Note: the PDK is modified. The flow below ran on ASAP7 with modified .lib files, in which the cells' delays, pin capacitances and power were randomly rescaled. The results are therefore not those of the original ASAP7. The other PDK files (.lef, .gds, wire RC) are unchanged.

**src/rtl/ram_port_arbiter_pkg.sv**
```systemverilog
`default_nettype none
// +--------------------------------------------------------------------------+
// | ram_port_arbiter_pkg: shared state encoding and index-width helper.      |
// | Revision: 1.0                                                            |
// +--------------------------------------------------------------------------+
package ram_port_arbiter_pkg;

  typedef enum logic [0:0] {
    ST_IDLE = 1'b0,
    ST_WAIT = 1'b1
  } state_t;

  localparam int BURST_BITS = 4;

  // Bits needed to hold a client index; never narrower than one bit.
  function automatic int idx_bits(input int n);
    int w;
    w = 1;
    while ((1 << w) < n) w++;
    return w;
  endfunction

endpackage
`default_nettype wire

```
**src/rtl/ram_port_arbiter_rr_pick.sv**
```systemverilog
`default_nettype none
// +--------------------------------------------------------------------------+
// | ram_port_arbiter_rr_pick: combinational round-robin scan of clients      |
// | 1..N-1, starting at ptr and wrapping back to client 1.                   |
// | Revision: 1.0                                                            |
// +--------------------------------------------------------------------------+
module ram_port_arbiter_rr_pick
  import ram_port_arbiter_pkg::*;
#(
  parameter int N = 3,
  parameter int W = idx_bits(N)
) (
  input  logic [N-1:1] pending,
  input  logic [W-1:0] ptr,
  output logic [W-1:0] idx,
  output logic         found
);

  logic [W-1:0] w_hi_idx;
  logic [W-1:0] w_lo_idx;
  logic         w_hi_found;

  // Descending scan: the last hit is the lowest index, both at/after ptr and overall.
  always_comb begin
    w_hi_idx   = '0;
    w_lo_idx   = '0;
    w_hi_found = 1'b0;
    found      = 1'b0;
    for (int i = N - 1; i >= 1; i--) begin
      if (pending[i]) begin
        if (W'(i) >= ptr) begin
          w_hi_found = 1'b1;
          w_hi_idx   = W'(i);
        end
        found    = 1'b1;
        w_lo_idx = W'(i);
      end
    end
    idx = w_hi_found ? w_hi_idx : w_lo_idx;
  end

endmodule
`default_nettype wire

```
**src/rtl/ram_port_arbiter.sv**
```systemverilog
`default_nettype none
// +--------------------------------------------------------------------------+
// | ram_port_arbiter: shares one toggle-handshake RAM port between clients;  |
// | client 0 has burst-limited priority, the rest are served round-robin.    |
// | Revision: 1.0                                                            |
// +--------------------------------------------------------------------------+
module ram_port_arbiter
  import ram_port_arbiter_pkg::*;
#(
  parameter int ram_a_bits = 17,
  parameter int clients    = 3,
  parameter int max_burst  = 4
) (
  input  logic                            clk,
  input  logic                            reset_n,
  input  logic [clients*ram_a_bits-1:0]   c_a,
  input  logic [clients*8-1:0]            c_d,
  input  logic [clients-1:0]              c_we,
  input  logic [clients-1:0]              c_req,
  output logic [clients-1:0]              c_ack,
  output logic [clients*8-1:0]            c_q,
  output logic [ram_a_bits-1:0]           ram_a,
  output logic [7:0]                      ram_d,
  output logic                            ram_we,
  output logic                            ram_req,
  input  logic                            ram_ack,
  input  logic [7:0]                      ram_q
);

  localparam int                    IW          = idx_bits(clients);
  localparam logic [BURST_BITS-1:0] BURST_MAX   = BURST_BITS'(max_burst);
  localparam logic [IW-1:0]         FIRST_RR    = IW'(1);
  localparam logic [IW-1:0]         LAST_CLIENT = IW'(clients - 1);

  state_t                  r_state;
  logic                    r_ram_req;
  logic                    r_ram_we;
  logic [ram_a_bits-1:0]   r_ram_a;
  logic [7:0]              r_ram_d;
  logic [clients-1:0]      r_c_ack;
  logic [7:0]              r_c_q [clients];
  logic [BURST_BITS-1:0]   r_burst;
  logic [IW-1:0]           r_rr_ptr;
  logic [IW-1:0]           r_winner;

  logic [ram_a_bits-1:0]   w_a [clients];
  logic [7:0]              w_d [clients];
  logic [clients-1:0]      w_pend;
  logic                    w_others;
  logic                    w_c0_win;
  logic                    w_rr_found;
  logic                    w_grant;
  logic [IW-1:0]           w_rr_idx;
  logic [IW-1:0]           w_win_idx;

  for (genvar g = 0; g < clients; g++) begin : g_client
    assign w_a[g]         = c_a[g*ram_a_bits +: ram_a_bits];
    assign w_d[g]         = c_d[g*8 +: 8];
    assign c_q[g*8 +: 8]  = r_c_q[g];
  end

  assign w_pend   = c_req ^ r_c_ack;
  assign w_others = |w_pend[clients-1:1];
  // Client 0 yields only once its burst allowance is spent and someone else waits.
  assign w_c0_win  = w_pend[0] && !(w_others && (r_burst == BURST_MAX));
  assign w_grant   = w_c0_win || w_rr_found;
  assign w_win_idx = w_c0_win ? '0 : w_rr_idx;

  ram_port_arbiter_rr_pick #(
    .N (clients),
    .W (IW)
  ) u_rr_pick (
    .pending (w_pend[clients-1:1]),
    .ptr     (r_rr_ptr),
    .idx     (w_rr_idx),
    .found   (w_rr_found)
  );

  always_ff @(posedge clk or negedge reset_n) begin
    if (!reset_n) begin
      r_state   <= ST_IDLE;
      r_ram_req <= 1'b0;
      r_ram_we  <= 1'b0;
      r_ram_a   <= '0;
      r_ram_d   <= '0;
      r_c_ack   <= '0;
      r_burst   <= '0;
      r_rr_ptr  <= FIRST_RR;
      r_winner  <= '0;
      for (int i = 0; i < clients; i++) begin
        r_c_q[i] <= '0;
      end
    end else begin
      if (!w_others) begin
        r_burst <= '0;
      end else if ((r_state == ST_IDLE) && w_grant) begin
        if (w_c0_win) begin
          r_burst <= (r_burst == BURST_MAX) ? BURST_MAX : r_burst + 1'b1;
        end else begin
          r_burst <= '0;
        end
      end

      case (r_state)
        ST_IDLE: begin
          if (w_grant) begin
            r_ram_a   <= w_a[w_win_idx];
            r_ram_we  <= c_we[w_win_idx];
            r_ram_d   <= w_d[w_win_idx];
            r_ram_req <= ~r_ram_req;
            r_winner  <= w_win_idx;
            r_state   <= ST_WAIT;
            if (!w_c0_win) begin
              r_rr_ptr <= (w_rr_idx == LAST_CLIENT) ? FIRST_RR : w_rr_idx + 1'b1;
            end
          end
        end
        ST_WAIT: begin
          if (ram_ack == r_ram_req) begin
            if (!r_ram_we) begin
              r_c_q[r_winner] <= ram_q;
            end
            r_c_ack[r_winner] <= ~r_c_ack[r_winner];
            r_state           <= ST_IDLE;
          end
        end
        default: r_state <= ST_IDLE;
      endcase
    end
  end

  assign c_ack   = r_c_ack;
  assign ram_a   = r_ram_a;
  assign ram_d   = r_ram_d;
  assign ram_we  = r_ram_we;
  assign ram_req = r_ram_req;

endmodule
`default_nettype wire

```
**config.mk**
```make
export PLATFORM = asap7
export DESIGN_NAME = ram_port_arbiter
export DESIGN_NICKNAME = d
export VERILOG_FILES = /design/src/rtl/ram_port_arbiter_pkg.sv /design/src/rtl/ram_port_arbiter_rr_pick.sv /design/src/rtl/ram_port_arbiter.sv
export SDC_FILE = /design/constraint.sdc
export NUM_CORES = 1
export LEC_CHECK = 0
export BUFFER_PORTS_ARGS = -buffer_cell BUFx2_ASAP7_75t_R
export CORE_MARGIN = 1
export CORE_UTILIZATION = 23
export CORNER = WC
export CTS_BUF_LIST = BUFx2_ASAP7_75t_R BUFx4_ASAP7_75t_R BUFx8_ASAP7_75t_R
export DETAILED_ROUTE_END_ITERATION = 16
export SLEW_MARGIN = 10
export SYNTH_ARGS = -nofsm -noshare
export SYNTH_HDL_FRONTEND = slang
export SYNTH_SLANG_ARGS = --single-unit
export WC_NLDM_LIB_FILES = /design/modified/asap7sc7p5t_AO_RVT_SS_nldm_211120.lib /design/modified/asap7sc7p5t_INVBUF_RVT_SS_nldm_220122.lib /design/modified/asap7sc7p5t_OA_RVT_SS_nldm_211120.lib /design/modified/asap7sc7p5t_SIMPLE_RVT_SS_nldm_211120.lib /design/modified/asap7sc7p5t_SEQ_RVT_SS_nldm_220123.lib
```
**constraint.sdc**
```tcl
# times in ps, capacitances in fF
create_clock -name clk -period 490 [get_ports clk]
set_clock_uncertainty 5 [all_clocks]
set_input_delay 49 -clock clk [delete_from_list [all_inputs] [get_ports clk]]
set_output_delay 49 -clock clk [all_outputs]
set_load 1 [all_outputs]
```
**asap7_excerpts/config.mk**
```make
# Excerpt of asap7/config.mk
# A value set with ?= is a default, which the design's own settings replace.
export DONT_USE_CELLS          = *x1p*_ASAP7* *xp*_ASAP7*
export DONT_USE_CELLS          += SDF* ICG*
export IO_PLACER_H             ?= M4
export IO_PLACER_V             ?= M5
export PLACE_DENSITY ?= 0.60
export MIN_ROUTING_LAYER       ?= M2
export MIN_CLK_ROUTING_LAYER   ?= M4
export MAX_ROUTING_LAYER       ?= M7
```
**asap7_excerpts/tech.lef**
```lef
# Excerpt of asap7/lef/asap7_tech_1x_201209.lef
LAYER M1
  TYPE ROUTING ;
  DIRECTION VERTICAL ;
  PITCH 0.036 ;
  WIDTH 0.018 ;
END M1
LAYER M2
  TYPE ROUTING ;
  DIRECTION HORIZONTAL ;
  WIDTH 0.018 ;
  PITCH 0.045 0.036 ;
END M2
LAYER M3
  TYPE ROUTING ;
  DIRECTION VERTICAL ;
  PITCH 0.036 ;
  WIDTH 0.018 ;
END M3
LAYER M4
  TYPE ROUTING ;
  DIRECTION HORIZONTAL ;
  PITCH 0.048 ;
  WIDTH 0.024 ;
END M4
LAYER M5
  TYPE ROUTING ;
  DIRECTION VERTICAL ;
  PITCH 0.048 ;
  WIDTH 0.024 ;
END M5
LAYER M6
  TYPE ROUTING ;
  DIRECTION HORIZONTAL ;
  PITCH 0.064 ;
  WIDTH 0.032 ;
END M6
LAYER M7
  TYPE ROUTING ;
  DIRECTION VERTICAL ;
  PITCH 0.064 ;
  WIDTH 0.032 ;
  TYPE ROUTING ;
  DIRECTION VERTICAL ;
END M7
# Excerpt of asap7/lef/asap7sc7p5t_28_R_1x_220121a.lef
SITE asap7sc7p5t
  CLASS CORE ;
  SIZE 0.054 BY 0.270 ;
END asap7sc7p5t
```
**asap7_excerpts/setRC.tcl**
```tcl
# Excerpt of asap7/setRC.tcl
# Resistance in kohm and capacitance in fF, per um of wire. Final timing uses extracted values instead.
set_layer_rc -layer M2 -resistance 4.62311E-02 -capacitance 1.84542E-01
set_layer_rc -layer M3 -resistance 3.63251E-02 -capacitance 1.53955E-01
set_layer_rc -layer M4 -resistance 2.03083E-02 -capacitance 1.89434E-01
set_layer_rc -layer M5 -resistance 1.93005E-02 -capacitance 1.71593E-01
set_layer_rc -layer M6 -resistance 1.18619E-02 -capacitance 1.76146E-01
set_layer_rc -layer M7 -resistance 1.25311E-02 -capacitance 1.47030E-01
set_wire_rc -signal -resistance 3.23151E-02 -capacitance 1.73323E-01
set_wire_rc -clock -resistance 5.13971E-02 -capacitance 1.44549E-01
```
**asap7_excerpts/modified/cells.lib**
```liberty
/* Modified .lib (not the original ASAP7 values) */
/* An excerpt, not the whole library; the values are the modified ones that the flow read. It holds,
   for a selection of cell families, the type with the most instances after synthesis (run 1). It
   also covers part of the worst setup path after layout (run 1). Some of that path's arcs have
   their delay table, with only the index points near the path's slews and loads. Of an arc's
   conditions, only those that set its delay on the path are kept. The other tables are samples, cut
   to their first index points. Units and nominal conditions, the same in each file, are given once.
   Other cells, attributes and tables are omitted. */
/* /design/modified/asap7sc7p5t_AO_RVT_SS_nldm_211120.lib (modified) */
library (asap7sc7p5t_AO_RVT_SS_nldm_211120) {
  delay_model : table_lookup;
  capacitive_load_unit (1,ff);
  leakage_power_unit : "1pW";
  time_unit : "1ps";
  voltage_unit : "1V";
  nom_voltage : 0.63;
  lu_table_template (delay_template_7x7_x1) {
    variable_1 : input_net_transition;
    variable_2 : total_output_net_capacitance;
  }
  power_lut_template (power_template_7x7_x1) {
    variable_1 : input_transition_time;
    variable_2 : total_output_net_capacitance;
  }
  cell (AO221x1_ASAP7_75t_R) {
    area : 0.1458;
    leakage_power () {
      value : 2220.29;
    }
    pin (Y) {
      direction : output;
      function : "(A1 * A2) + (B1 * B2) + (C)";
      max_capacitance : 46.08;
      internal_power () {
        related_pin : "C";
        when : "(!A1 * !A2 * !B1 * !B2)";
        rise_power (power_template_7x7_x1) {
          index_1 ("5, 10, 20");
          index_2 ("0.72, 1.44, 2.88");
          values ( \
            "0.0996891, 0.103129, 0.106212", \
            "0.0981059, 0.101631, 0.10483", \
            "0.0944456, 0.0974065, 0.100523" \
          );
        }
      }
    }
    pin (A1) {
      direction : input;
      capacitance : 0.415297;
    }
    pin (A2) {
      direction : input;
      capacitance : 0.384435;
    }
    pin (B1) {
      direction : input;
      capacitance : 0.459473;
    }
    pin (B2) {
      direction : input;
      capacitance : 0.428508;
    }
    pin (C) {
      direction : input;
      capacitance : 0.4255;
    }
  }
  cell (AO22x1_ASAP7_75t_R) {
    area : 0.13122;
    pin (Y) {
      direction : output;
      function : "(A1 * A2) + (B1 * B2)";
      max_capacitance : 46.08;
      timing () {
        related_pin : "B2";
        timing_sense : positive_unate;
        timing_type : combinational;
        when : "(!A1 * A2 * B1)";
        cell_rise (delay_template_7x7_x1) {
          index_1 ("5, 10, 20");
          index_2 ("0.72, 1.44");
          values ( \
            "21.6341, 25.7659", \
            "22.828, 26.9747", \
            "25.1416, 29.2585" \
          );
        }
      }
    }
    pin (A1) {
      direction : input;
      capacitance : 0.330044;
    }
    pin (A2) {
      direction : input;
      capacitance : 0.361645;
    }
    pin (B1) {
      direction : input;
      capacitance : 0.35132;
    }
    pin (B2) {
      direction : input;
      capacitance : 0.375612;
    }
  }
}
/* /design/modified/asap7sc7p5t_INVBUF_RVT_SS_nldm_220122.lib (modified) */
library (asap7sc7p5t_INVBUF_RVT_SS_nldm_211120) {
  lu_table_template (delay_template_7x7_x1) {
    variable_1 : input_net_transition;
    variable_2 : total_output_net_capacitance;
  }
  cell (BUFx2_ASAP7_75t_R) {
    area : 0.0729;
    leakage_power () {
      value : 3394.62;
    }
    pin (Y) {
      direction : output;
      function : "A";
      max_capacitance : 92.16;
      timing () {
        related_pin : "A";
        timing_sense : positive_unate;
        timing_type : combinational;
        cell_rise (delay_template_7x7_x1) {
          index_1 ("5, 10");
          index_2 ("1.44, 2.88");
          values ( \
            "15.3765, 18.714", \
            "16.5716, 19.9241" \
          );
        }
      }
    }
    pin (A) {
      direction : input;
      capacitance : 0.390005;
    }
  }
  cell (INVx1_ASAP7_75t_R) {
    area : 0.04374;
    leakage_power () {
      value : 650.585;
    }
    pin (Y) {
      direction : output;
      function : "!A";
      max_capacitance : 46.08;
      timing () {
        related_pin : "A";
        timing_sense : negative_unate;
        timing_type : combinational;
        cell_rise (delay_template_7x7_x1) {
          index_1 ("5, 10, 20");
          index_2 ("0.72, 1.44");
          values ( \
            "8.2469, 12.1373", \
            "9.71556, 13.6328", \
            "12.6243, 16.6239" \
          );
        }
      }
    }
    pin (A) {
      direction : input;
      capacitance : 0.555615;
    }
  }
}
/* /design/modified/asap7sc7p5t_OA_RVT_SS_nldm_211120.lib (modified) */
library (asap7sc7p5t_OA_RVT_SS_nldm_211120) {
  lu_table_template (delay_template_7x7_x1) {
    variable_1 : input_net_transition;
    variable_2 : total_output_net_capacitance;
  }
  power_lut_template (power_template_7x7_x1) {
    variable_1 : input_transition_time;
    variable_2 : total_output_net_capacitance;
  }
  cell (OA21x2_ASAP7_75t_R) {
    area : 0.10206;
    leakage_power () {
      value : 3194.47;
    }
    pin (Y) {
      direction : output;
      function : "(A1 * B) + (A2 * B)";
      max_capacitance : 92.16;
      timing () {
        related_pin : "B";
        timing_sense : positive_unate;
        timing_type : combinational;
        when : "(A1 * !A2)";
        cell_rise (delay_template_7x7_x1) {
          index_1 ("80, 160");
          index_2 ("1.44, 2.88");
          values ( \
            "45.5351, 51.1368", \
            "56.8329, 62.6905" \
          );
        }
      }
      internal_power () {
        related_pin : "B";
        when : "(!A1 * A2)";
        rise_power (power_template_7x7_x1) {
          index_1 ("5, 10, 20");
          index_2 ("1.44, 2.88");
          values ( \
            "0.108747, 0.113524", \
            "0.107225, 0.111834", \
            "0.104655, 0.108829" \
          );
        }
      }
    }
    pin (A1) {
      direction : input;
      capacitance : 0.374494;
    }
    pin (A2) {
      direction : input;
      capacitance : 0.396335;
    }
    pin (B) {
      direction : input;
      capacitance : 0.388074;
    }
  }
}
/* /design/modified/asap7sc7p5t_SIMPLE_RVT_SS_nldm_211120.lib (modified) */
library (asap7sc7p5t_SIMPLE_RVT_SS_nldm_211120) {
  lu_table_template (delay_template_7x7_x1) {
    variable_1 : input_net_transition;
    variable_2 : total_output_net_capacitance;
  }
  cell (AND2x2_ASAP7_75t_R) {
    area : 0.08748;
    leakage_power () {
      value : 4358.83;
    }
    pin (Y) {
      direction : output;
      function : "(A * B)";
      max_capacitance : 92.16;
      timing () {
        related_pin : "B";
        timing_sense : positive_unate;
        timing_type : combinational;
        cell_rise (delay_template_7x7_x1) {
          index_1 ("20, 40, 80");
          index_2 ("5.76, 11.52, 23.04");
          values ( \
            "52.4275, 72.8072, 112.872", \
            "59.1743, 79.5437, 119.651", \
            "69.5125, 89.9713, 130.032" \
          );
        }
      }
    }
    pin (A) {
      direction : input;
      capacitance : 0.425121;
    }
    pin (B) {
      direction : input;
      capacitance : 0.465869;
    }
  }
  cell (NAND2x1_ASAP7_75t_R) {
    area : 0.08748;
    leakage_power () {
      value : 1366.67;
    }
    pin (Y) {
      direction : output;
      function : "(!A) + (!B)";
      max_capacitance : 46.08;
    }
    pin (A) {
      direction : input;
      capacitance : 0.924899;
    }
    pin (B) {
      direction : input;
      capacitance : 0.924444;
    }
  }
  cell (NAND3x1_ASAP7_75t_R) {
    area : 0.16038;
    pin (Y) {
      direction : output;
      function : "(!A) + (!B) + (!C)";
      max_capacitance : 46.08;
      timing () {
        related_pin : "C";
        timing_sense : negative_unate;
        timing_type : combinational;
        cell_rise (delay_template_7x7_x1) {
          index_1 ("10, 20, 40, 80");
          index_2 ("1.44, 2.88");
          values ( \
            "18.7737, 25.3659", \
            "21.1842, 27.7069", \
            "26.2851, 32.8777", \
            "35.6449, 43.3001" \
          );
        }
      }
    }
    pin (A) {
      direction : input;
      capacitance : 1.2053;
    }
    pin (B) {
      direction : input;
      capacitance : 1.17111;
    }
    pin (C) {
      direction : input;
      capacitance : 1.11928;
    }
  }
  cell (NOR2x1_ASAP7_75t_R) {
    area : 0.08748;
    leakage_power () {
      value : 1379.58;
    }
    pin (Y) {
      direction : output;
      function : "(!A * !B)";
      max_capacitance : 46.08;
      timing () {
        related_pin : "A";
        timing_sense : negative_unate;
        timing_type : combinational;
        cell_rise (delay_template_7x7_x1) {
          index_1 ("5, 10, 20");
          index_2 ("0.72, 1.44, 2.88");
          values ( \
            "14.2236, 18.9667, 28.3494", \
            "15.8883, 20.6666, 30.0879", \
            "18.7702, 23.5842, 33.0628" \
          );
        }
      }
    }
    pin (A) {
      direction : input;
      capacitance : 0.78037;
    }
    pin (B) {
      direction : input;
      capacitance : 0.793193;
    }
  }
  cell (OR3x1_ASAP7_75t_R) {
    area : 0.08748;
    leakage_power () {
      value : 2066.99;
    }
    pin (Y) {
      direction : output;
      function : "(A) + (B) + (C)";
      max_capacitance : 46.08;
      timing () {
        related_pin : "A";
        timing_sense : positive_unate;
        timing_type : combinational;
        cell_rise (delay_template_7x7_x1) {
          index_1 ("5, 10");
          index_2 ("0.72, 1.44");
          values ( \
            "19.6358, 24.6103", \
            "21.4159, 26.4148" \
          );
        }
      }
    }
    pin (A) {
      direction : input;
      capacitance : 0.417376;
    }
    pin (B) {
      direction : input;
      capacitance : 0.388286;
    }
    pin (C) {
      direction : input;
      capacitance : 0.388682;
    }
  }
  cell (TIEHIx1_ASAP7_75t_R) {
    area : 0.04374;
    leakage_power () {
      value : 1.42194;
    }
    pin (H) {
      direction : output;
      function : "1";
    }
  }
  cell (XNOR2x2_ASAP7_75t_R) {
    area : 0.16038;
    leakage_power () {
      value : 4001.55;
    }
    pin (Y) {
      direction : output;
      function : "(A * B) + (!A * !B)";
      max_capacitance : 92.16;
    }
    pin (A) {
      direction : input;
      capacitance : 0.694687;
    }
    pin (B) {
      direction : input;
      capacitance : 0.661269;
    }
  }
  cell (XOR2x2_ASAP7_75t_R) {
    area : 0.16038;
    pin (Y) {
      direction : output;
      function : "(A * !B) + (!A * B)";
      max_capacitance : 92.16;
      timing () {
        related_pin : "A";
        timing_sense : positive_unate;
        timing_type : combinational;
        when : "!B";
        cell_fall (delay_template_7x7_x1) {
          index_1 ("40, 80");
          index_2 ("2.88, 5.76, 11.52, 23.04");
          values ( \
            "43.0567, 49.9874, 61.8912, 83.9593", \
            "52.0033, 58.8359, 70.8376, 93.0052" \
          );
        }
      }
    }
    pin (A) {
      direction : input;
      capacitance : 0.652386;
    }
    pin (B) {
      direction : input;
      capacitance : 0.69389;
    }
  }
}
/* /design/modified/asap7sc7p5t_SEQ_RVT_SS_nldm_220123.lib (modified) */
library (asap7sc7p5t_SEQ_RVT_SS_nldm_220123) {
  lu_table_template (delay_template_7x7) {
    variable_1 : input_net_transition;
    variable_2 : total_output_net_capacitance;
  }
  power_lut_template (passive_power_template_7x1) {
    variable_1 : input_transition_time;
  }
  cell (DFFASRHQNx1_ASAP7_75t_R) {
    area : 0.37908;
    leakage_power () {
      value : 8088.87;
    }
    pin (QN) {
      direction : output;
      function : "IQN";
      max_capacitance : 46.08;
      timing () {
        related_pin : "CLK";
        timing_sense : non_unate;
        timing_type : rising_edge;
        cell_fall (delay_template_7x7) {
          index_1 ("20, 40");
          index_2 ("0.72, 1.44, 2.88");
          values ( \
            "86.7378, 96.182, 110.527", \
            "93.7121, 103.155, 117.51" \
          );
        }
      }
    }
    pin (CLK) {
      direction : input;
      capacitance : 0.412283;
      internal_power () {
        when : "(!D * !RESETN * !SETN * !QN)";
        rise_power (passive_power_template_7x1) {
          index_1 ("5, 10");
          values ( \
            "0.299298, 0.297081" \
          );
        }
      }
    }
    pin (D) {
      direction : input;
      capacitance : 0.50142;
    }
    pin (RESETN) {
      direction : input;
      capacitance : 0.668824;
    }
    pin (SETN) {
      direction : input;
      capacitance : 0.975089;
    }
    ff (IQN,IQNN) {
      clear : "!SETN";
      clocked_on : "CLK";
      next_state : "!D";
      preset : "!RESETN";
    }
  }
}
```
The following results are with the modified .lib, not the original.
## Yosys cells after proc, flatten, opt, wreduce, memory -nomap -nowiden

Cells that the tools add are included.

| cells by class | value |
|---|---|
| $add $sub $neg | 2 |
| magnitude comparators | 8 |
| equal/unequal tests | 4 |
| mux-type cells | 38 |
| bitwise logic cells | 8 |
| reductions and logical operators | 12 |

Operators with widths:

| operator | number |
|---|---|
| $bmux 17 s2 | 1 |
| $mux 17 | 2 |
| $bwmux 24 | 1 |
| $mux 8 | 3 |
| $mux 2 | 9 |
| $bmux 8 s2 | 1 |
| $demux 8 s2 | 1 |
| $mux 4 | 4 |
| $mux 1 | 11 |
| $ge 3x3->1 const B | 2 |
| $lt 2x3->1 const B | 2 |
| $not 2->3 | 2 |
| $reduce_and 3->1 | 2 |
| $logic_and 1x1->1 | 5 |
| $not 1->1 | 5 |
| $add 4x1->4 const B | 1 |
| $bmux 1 s2 | 2 |
| $eq 4x3->1 const B | 1 |
| $reduce_and 2->1 | 2 |
| $bwmux 3 | 1 |
| $lt 3x1->1 const B | 1 |
| $xor 3x3->3 | 1 |
| $add 2x1->2 const B | 1 |
| $demux 1 s2 | 1 |
| 10 further kinds | 10 |

| storage, ports and cells | value |
|---|---|
| bits in registers | 63 |
| bits of input ports | 92 |
| output and inout port bits | 54 |

## Depth between registers and ports, before layout

Gate-level depths: netlist (run 1).

| logic depth | value |
|---|---|
| depth after elaboration | 11 |
| gate-level depth with buffers | 8 |
| mapped depth without buffers | 5 |

## By module

A second synthesis (run 1) with hierarchy kept.

| unflattened totals | value |
|---|---|
| cell total of the unflattened synthesis | 457 |
| area total of the unflattened synthesis | 57.649 um^2 |

By module, submodules not included:

| module | times used | cells each | area an instance (um^2) |
|---|---|---|---|
| ram_port_arbiter | 1 | 449 | 56.935 |
| ram_port_arbiter_rr_pick | 1 | 8 | 0.714 |

## Worst setup path before layout (run 1)

OpenSTA, ideal clock, no wires.

| path | value |
|---|---|
| kind | register -> register |
| start point | reg r_c_ack[0] (netlist: c_ack[0]) |
| end point | reg r_ram_a[13] (netlist: ram_a[13]) |
| library setup time | 9.8 ps |
| data arrival time | 362.0 ps |
| required time | 475.2 ps |
| setup slack | 113.2 ps |
| stages on the path, launching flop included | 8 |
| path buffers | 2 |
| path through | DFFASRHQNx1 -> XNOR2x1 -> OA31x2 -> OR3x1 -> BUFx3 -> OR3x1 -> OA211x2 -> BUFx6f |

| between the ends | value |
|---|---|
| word-level cells in the longest chain between the ends | 7 |

Ends and longest elaborated chain:

| element | line | text |
|---|---|---|
| start: declaration | ram_port_arbiter.sv:40 | `logic [clients-1:0] r_c_ack;` |
| start signal: indexed assignment | ram_port_arbiter.sv:123 | `r_c_ack[r_winner] <= ~r_c_ack[r_winner];` |
| $xor 3x3->3 (*) | ram_port_arbiter.sv:62 | `assign w_pend = c_req ^ r_c_ack;` |
| $logic_and 1x1->1 (*) | ram_port_arbiter.sv:65 | `assign w_c0_win = w_pend[0] && !(w_others && (r_burst == BURST_MAX));` |
| $mux 2 | ram_port_arbiter.sv:67 | `assign w_win_idx = w_c0_win ? '0 : w_rr_idx;` |
| $not 2->3 (not written as such) | ram_port_arbiter.sv:107 | `r_ram_a <= w_a[w_win_idx];` |
| $bmux 17 s2 | ram_port_arbiter.sv:107 |  |
| $mux 17 (not written as such) (2 in series) | ram_port_arbiter.sv:107 |  |
| end signal: assignment | ram_port_arbiter.sv:107 |  |
| end: declaration | ram_port_arbiter.sv:38 | `logic [ram_a_bits-1:0] r_ram_a;` |

Every way passes the cells marked *; elsewhere a longest branch is shown, timed or not. The select of a mux whose other input is x is not followed.
A chain may end at the register's enable or synchronous reset.

## Worst setup path after layout (run 1)

| path | value |
|---|---|
| start point | reg r_c_ack[2] (netlist: c_ack[2]) |
| end point | reg r_ram_a[0] (netlist: ram_a[0]) |

| between the ends | value |
|---|---|
| word-level cells in the longest chain between the ends | 10 |

Ends and longest elaborated chain:

| element | line | text |
|---|---|---|
| $xor 3x3->3 (*) | ram_port_arbiter.sv:62 |  |
| $mux 2 (tied with other cells) | ram_port_arbiter_rr_pick.sv:30 | `if (pending[i]) begin` |
| $mux 2 (tied with other cells) | ram_port_arbiter_rr_pick.sv:31 | `if (W'(i) >= ptr) begin` |
| $mux 2 (tied with other cells) | ram_port_arbiter_rr_pick.sv:30 |  |
| $mux 2 / $logic_and 1x1->1 (equally long branches) | ram_port_arbiter_rr_pick.sv:39, ram_port_arbiter.sv:65 |  |
| $mux 2 | ram_port_arbiter.sv:67 |  |
| $not 2->3 (not written as such) | ram_port_arbiter.sv:107 |  |
| $bmux 17 s2 | ram_port_arbiter.sv:107 |  |
| $mux 17 (not written as such) (2 in series) | ram_port_arbiter.sv:107 |  |

Marks and branches as above.

## The excerpt's cells in the synthesized netlist (run 1)

Cells by type:

| library cell | number | total area (um^2) |
|---|---|---|
| DFFASRHQNx1 | 63 | 23.882 |
| INVx1 | 62 | 2.712 |
| BUFx2 | 46 | 3.353 |
| OA21x2 | 44 | 4.491 |
| AND2x2 | 28 | 2.449 |
| AO221x1 | 25 | 3.645 |
| AO22x1 | 25 | 3.280 |
| NAND2x1 | 23 | 2.012 |
| NOR2x1 | 12 | 1.050 |
| XNOR2x2 | 6 | 0.962 |
| OR3x1 | 5 | 0.437 |
| XOR2x2 | 3 | 0.481 |
| NAND3x1 | 1 | 0.160 |
| TIEHIx1 | 1 | 0.044 |
| other types (16) | 41 | 4.564 |
| all cells | 385 | 53.523 |

## Cell delays on the worst setup path of the routed design (run 1)

With extracted wires. A load is pins plus wire; the timer also models wire resistance, so a delay can differ from the table's value at that load.

| start of the path | value |
|---|---|
| kind | register -> register |
| clock arrival at the launching flip-flop | 52.4 ps |

Arcs:

| library cell | timing arc | edge in and out | input wire delay (ps) | slew at the input (ps) | fanout | load capacitance (fF) | cell delay (ps) |
|---|---|---|---|---|---|---|---|
| DFFASRHQNx1 | CLK -> QN | rise -> fall | 0.0 | 20.3 | 3 | 2.26 | 104.3 |
| XOR2x2 | A -> Y | fall -> fall | 0.3 | 54.9 | 7 | 6.37 | 53.8 |
| NAND3x1 | C -> Y | fall -> rise | 1.6 | 35.5 | 3 | 2.22 | 28.6 |
| AND2x2 | B -> Y | rise -> rise | 0.2 | 36.0 | 28 | 18.35 | 100.5 |
| OA21x2 | B -> Y | rise -> rise | 4.3 | 155.2 | 1 | 0.45 | 52.1 |
| AO22x1 | B2 -> Y | rise -> rise | 0.0 | 15.4 | 1 | 0.63 | 23.5 |

| end of the path | value |
|---|---|
| data arrival time | 421.8 ps |
| required time | 508.7 ps |
| setup slack | 87.0 ps |

The following results are with the modified .lib, not the original.
==> results of run 1 <==
-- placed cells by master (no fill, tap or decap), types with 12 or more instances in the layout --
| cell type | synthesis | layout |
|---|---|---|
| AO221x1 | 25 | 25 |
| DFFASRHQNx1 | 63 | 63 |
| TIEHIx1 | 1 | 63 |
| NOR2x1 | 12 | 12 |
| BUFx2 | 46 | 149 |
| AO22x1 | 25 | 25 |
| BUFx3 | 1 | 12 |
| OA21x2 | 44 | 44 |
| INVx1 | 62 | 62 |
| NAND2x1 | 23 | 23 |
| AO21x1 | 14 | 14 |
| AND2x2 | 28 | 28 |
-- layout make-up --
cell class	count	area (um2)
multi-input cells	211	23.3
well taps	112	3.27
repair buffers	161	11.9
fillers	1142	161
clock buffers	9	0.919
tie cells	63	2.76
inverters	62	2.71
clock inverters	7	0.583
flip-flops and latches	63	23.9
-- state kept, by name (all words and copies together) (netlist names) --
name      flops
c_q          24
r_winner      2
c_ack         3
ram_d         8
ram_req       1
r_state       1
r_burst       4
r_rr_ptr      2
ram_we        1
ram_a        17
-- metal layers --
layer / routed length, um / global-route usage
M2: 567 / 0.129
M4: 110 / 0.0231
M7: 0 / 0
M3: 622 / 0.104
M6: 0 / 0
M5: 109 / 0.0291
-- power by group --
group / switching (mW) / internal [mW] / total, mW / leakage [nW]
Clock: 0.0461 / 0.0395 / 0.0857 / 35.2
Sequential: 0.0302 / 0.291 / 0.321 / 309
Combinational: 0.188 / 0.261 / 0.450 / 663
-- logic make-up (layout without fill, tap and decap cells) --
group	after synthesis	count (layout)
compound gates	119	119
simple gates	82	82
xor+xnor	10	10
flops	63	63
buf+inv	110	239
other cells	1	63
-- how the worst max path moves through the flow --
stage / startpoint / end / slack, ps / depth (start not counted)
floorplan: c_ack[0] / ram_a[13] / 113 / 7
global placement: c_ack[0] / ram_a[13] / 87 / 6
detailed placement: c_ack[0] / ram_a[13] / 85 / 6
CTS: c_ack[2] / ram_a[7] / 80 / 5
global route: c_ack[2] / ram_a[2] / 62 / 5
finish: c_ack[2] / ram_a[0] / 87 / 5
-- metrics by stage --
step / setup WS, ps / total power [mW] / util
after floorplan: 113 / 0.690 / -
after global placement: 86.8 / 0.777 / 0.293
after detailed placement: 85.1 / 0.781 / 0.293
after CTS: 80.0 / 0.867 / 0.301
after global routing: 62.2 / 0.896 / 0.301
final: 87.0 / 0.857 / 0.301
-- critical path: stages, from the launching register on --
cell and delay, ps:
DFFASRHQNx1 104, XOR2x2 54, NAND3x1 29, AND2x2 101, OA21x2 52, AO22x1 24
==> out/metrics.yaml, run 1 <==
status:
  outcome: "complete, no violations"
cts:
  cts_resized: 0
  clock-sinks: 63
  postCtsSetupRepairBufs: 0
  cts_tree: "done"
  cts.path.max_buffers: 2
  clock_latency_ps: 53
  clkTransAtPathRegs_ps: 23
  numCtsBuffers: 9
  cts-root-buf: "BUFx4"
  cts_hold_buf: 4
  ctsHtreeMaxLevel: 3
pwr:
  ir_drop_uv: 2310
  powerDensity_mw_per_mm2: 12400
  p_leak_nw: 1010
worst_setup_path:
  regToRegSetupSlack_ps: 87
  critical_path_class: "flip-flop to flip-flop"
  crit_arrival_ps: 422
  reg2regPathDepth: 5
  path_max_fanout: 28
  reg2reg_from: "c_ack[2]"
  r2r-end: "ram_a[0]"
  cp.required_ps: 509
  cp-start-kind: "flip-flop"
  endpoint_kind: "flip-flop"
placed_design:
  hpwlAfterDp_mm: 1.04
  gp_congestion: 0.520
  dp.cells: 668
  port-buffer-count: 145
  placement.cell_area_um2: 67.5
logic_synthesis:
  async_flop_share: 1.00
  synthCells: 385
  synth_comb_area_leader: "compound AO/OA/AOI/OAI gates"
  yosysTopAreaCell: "DFFASRHQNx1"
  seq_area_frac_synth: 0.446
  synth-compound-area-share: 0.266
  yosys-top-cells-count: "63 x DFFASRHQNx1, 62 x INVx1, 46 x BUFx2, 44 x OA21x2, 28 x AND2x2"
  netlist-cell-type-count: 30
  synth_ff_type: "DFFASRHQNx1"
  synth_xor_xnor_area_share: 0.0302
  yosys.area.top_type_share: 0.446
  ys.warnings.count: 1
  yosys.area_share.simple: 0.139
  synthMostInstantiatedCell: "DFFASRHQNx1"
  synth_fa_ha_area_frac: 0
  synth_area_leaders: "DFFASRHQNx1 45%, OA21x2 8.4%, AO221x1 6.8%"
  ys_ff_latch: 63
  synth.avg_cell_area_um2: 0.139
  netlist_area_um2: 53.5
min_path:
  hold_path.startpoint: "ram_q[0]"
  hp-class: "input pin to flip-flop"
  whs_endpoint: "c_q[0]"
  hold_depth: 2
timing:
  hold_slack_ps: 5.59
  finalSetupTns_ps: 0
  worst_pin_slew_ps: 164
  finalSetupViolations: 0
  slew_headroom: 0.488
  finalHoldViolations: 0
  finalMaxSlewViolations: 0
  fin_crit_sh: 0.823
  min_period_ps: 403
  grt_setup_unrepaired: "false"
  fmax_mhz: 2480
final_layout:
  stdcell_count: 688
  drive_gt1_frac: 0.460
  finalInstanceArea_um2: 69.3
  layout-area-overhead-vs-synth_pct: 29.5
  nNetsFinal: 663
  n_antenna_cell: 0
floorplan:
  ioPinCount: 146
  die_area_um2: 298
  die_x_um: 17.3
  die_height_um: 17.3
  initial_core_util: 0.232
  core_um2: 230
  rows: 56
global_routing:
  grt_max_degree: 35
  grtUsageTotal: 0.0575
  grt.overflow.total: 0
  grt_pass1_wl_mm: 2.14
  first_global_vias: 4084
drt:
  num_vias: 4198
  drtIter0Drc: 112
  ant_nets: 0
  wl_mm: 1.41
  drc: 0
  drt-pass1-iter-count: 4
  routed_via_density: 6.10
  wl_per_cell_um: 2.05
run:
  max_cap_violations: 0
No activity file was read; power rests on OpenSTA's default activity.
==> run 2: changes to the inputs <==
- ABC_AREA: not set -> 1
- clock period: 490 -> 400 ps (I/O delays scaled with it)
The following results are with the modified .lib, not the original.
==> run 2 against run 1 <==
Area after synthesis up 23%; hold slack worse by 0.16 ps; register-to-register slack worse by 51 ps; die area up 20%; first-iteration DRC count down 29%; clock power up 21%; count of clock-buffer cells in the layout up 1; largest power group unchanged.
==> out/metrics.yaml, run 2 <==
drt:
  drc: 0  # unchanged
  routed_via_density: 5.75  # -5.8%
  drtIter0Drc: 80  # -29%
  ant_nets: 0  # unchanged
  wl_mm: 1.62  # +15%
  num_vias: 4752  # +13%
  drt-pass1-iter-count: 3  # -1
  wl_per_cell_um: 1.96  # -4.4%
final_layout:
  fill_cells: 1354  # +19%
  stdcell_count: 827  # +20%
  layout-area-overhead-vs-synth_pct: 26.9
  largest_reg_flops: 24  # unchanged
  nNetsFinal: 790  # +19%
  drive_gt1_frac: 0.324  # -0.136
  n_antenna_cell: 0  # unchanged
  final_util: 0.296  # -0.00530
  mostFrequentLayoutCells: "154 x BUFx2, 99 x INVx1, 84 x AOI21x1"
  layout_commonest_cell: "BUFx2"
worst_setup_path:
  path_cells: "XNOR2x1 > OAI21x1 > BUFx3 > NAND3x1 > NAND3x1 > AOI21x1 > INVx2"
  cp_num_buf_inv: 2  # +2
  crit_top_cell: "NAND3x1"
  reg2reg_from: "c_ack[0]"
  r2r-end: "ram_we"
  cp.required_ps: 419  # -90 ps
  endpoint_kind: "flip-flop"
  regToRegSetupSlack_ps: 36  # -51 ps
  max_stage_delay_ps: 115  # +11 ps
  critical_path_class: "flip-flop to flip-flop"
  path_delay_family: "flip-flops"
  reg2regPathDepth: 7  # +2
  crit_arrival_ps: 383  # -39 ps
  path_max_fanout: 21  # -25%
  slowest_stage: "DFFASRHQNx1"
  cp-start-kind: "flip-flop"
logic_synthesis:
  ys.warnings.count: 1  # unchanged
  synth_fa_ha_area_frac: 0  # unchanged
  async_flop_share: 1.00  # unchanged
  synth.avg_cell_area_um2: 0.136  # -2.5%
  synth_ff_type: "DFFASRHQNx1"
  synthMostInstantiatedCell: "INVx1"
  synth_xor_xnor_area_share: 0.0222  # -0.00806
  netlist_area_um2: 65.7  # +23%
  synthCells: 485  # +26%
  yosys-top-cells-count: "99 x INVx1, 84 x AOI21x1, 63 x DFFASRHQNx1, 57 x OAI21x1, 53 x NAND3x1"
  synth_comb_area_leader: "compound AO/OA/AOI/OAI gates"
  seq_area_frac_synth: 0.363  # -0.0829
  synth-compound-area-share: 0.265  # -0.000671
  ys_ff_latch: 63  # unchanged
  netlist-cell-type-count: 27  # -10%
  synth_area_leaders: "DFFASRHQNx1 36%, AOI21x1 15%, NAND3x1 13%"
  yosysTopAreaCell: "DFFASRHQNx1"
  yosys.area_share.simple: 0.220  # +0.0809
  yosys.area.top_type_share: 0.363  # -0.0829
timing:
  finalHoldViolations: 0  # unchanged
  hold_slack_ps: 5.43  # -0.161 ps
  fmax_mhz: 2750  # +11%
  min_period_ps: 364  # -39.0 ps
  worst_pin_slew_ps: 159  # -4.45 ps
  finalMaxSlewViolations: 0  # unchanged
  slew_headroom: 0.502  # +0.0139
  fin_crit_sh: 0.910  # +0.0876
  grt_setup_unrepaired: "false"
  finalSetupViolations: 0  # unchanged
  finalSetupTns_ps: 0  # unchanged
run:
  max_cap_violations: 0  # unchanged
floorplan:
  core_um2: 282  # +22%
  ioPinCount: 146  # unchanged
  initial_core_util: 0.233  # +0.000635
  rows: 62  # +11%
  die_height_um: 18.9  # +9.6%
  die_x_um: 18.9  # +9.6%
  die_area_um2: 357  # +20%
min_path:
  hp-class: "input pin to async pin"
cts:
  ctsHtreeMaxLevel: 3  # unchanged
  postCtsSetupRepairBufs: 0  # unchanged
  numCtsBuffers: 9  # unchanged
  cts_tree: "done"
  clock_latency_ps: 53  # about the same
  clock-sinks: 63  # unchanged
  cts-root-buf: "BUFx4"
  cts_resized: 0  # unchanged
  clkTransAtPathRegs_ps: 21  # -3 ps
  cts_hold_buf: 9  # +5
  cts.path.max_buffers: 2  # unchanged
pwr:
  ir_drop_uv: 5430  # +140%
  p_leak_nw: 1100  # +8.9%
  powerDensity_mw_per_mm2: 14800  # +19%
global_routing:
  first_global_vias: 4581  # +12%
  grt.overflow.total: 0  # unchanged
  grt_max_degree: 34  # -2.9%
  grt_pass1_wl_mm: 2.52  # +18%
  grtUsageTotal: 0.0570  # -0.000515
placed_design:
  port-buffer-count: 145  # unchanged
  hpwlAfterDp_mm: 1.26  # +21%
  gp_congestion: 0.520  # unchanged
  dp.cells: 802  # +20%
status:
  outcome: "complete, no violations"
[run 2: cell count changes after synthesis, sizes merged, moves of 7 or more]
| cell | change |
|---|---|
| NAND3 | +54 |
| NAND2 | +18 |
| AOI21 | +83 |
| OA21 | -43 |
| AO22 | -25 |
| AO21 | -7 |
| AO221 | -25 |
| OAI21 | +55 |
| INV | +59 |
| BUF | -19 |
| AND2 | -25 |
[run 2: where the power goes]
part	internal [mW]	switching, mW	total, mW	leakage [nW]
combinational	0.301	0.411	0.713	764
sequential	0.360	0.0530	0.413	298
clock	0.0513	0.0529	0.104	35.6
total	0.712	0.517	1.23	1100
[run 2: cell type report]
class	instances	area, um2	area share
tie	63	2.76	0.0330
timing repair buffer	169	12.7	0.152
clock buffer	10	1.02	0.0122
sequential	63	23.9	0.286
tap	124	3.62	0.0433
multi-input combinational	271	33.4	0.400
inverter	121	5.64	0.0676
clock inverter	6	0.437	0.00524
[run 2: routing by layer]
metal / vias up / wire (um) / track usage
M7: - / 0 / 0
M6: 0 / 0 / 0
M5: 0 / 58 / 0.0168
M4: 58 / 224 / 0.0387
M3: 281 / 697 / 0.101
M2: 2538 / 638 / 0.126
M1: 1875 / - / -
[run 2: how the worst max path moves through the flow]
stage                     cells past startpoint  endpoint     start
after floorplan                               8  ram_a[6]  c_ack[0]
after global placement                        7  ram_a[0]  c_ack[0]
after detailed placement                      7  ram_a[7]  c_ack[0]
after CTS                                     7  ram_a[6]  c_ack[0]
after global routing                          7  ram_d[5]  c_ack[0]
final                                         7    ram_we  c_ack[0]
[run 2: cells by family (layout without fill, tap and decap cells)]
family                 Yosys count  in the layout
other                            1             63
AND/OR/NAND/NOR                111            111
flip-flops                      63             63
AO/OA/AOI/OAI                  151            151
XOR/XNOR                         9              9
buffers and inverters          150            306
[run 2: metrics by stage]
stage / instance area, um2 / setup slack, ps / power (mW)
floorplan: 68.5 / 68.5 / 0.991
global placement: 81.3 / 50.1 / 1.14
detailed placement: 81.3 / 42.9 / 1.14
CTS: 83.4 / 40.8 / 1.25
global route: 83.4 / 22.9 / 1.30
finish: 83.4 / 35.9 / 1.23
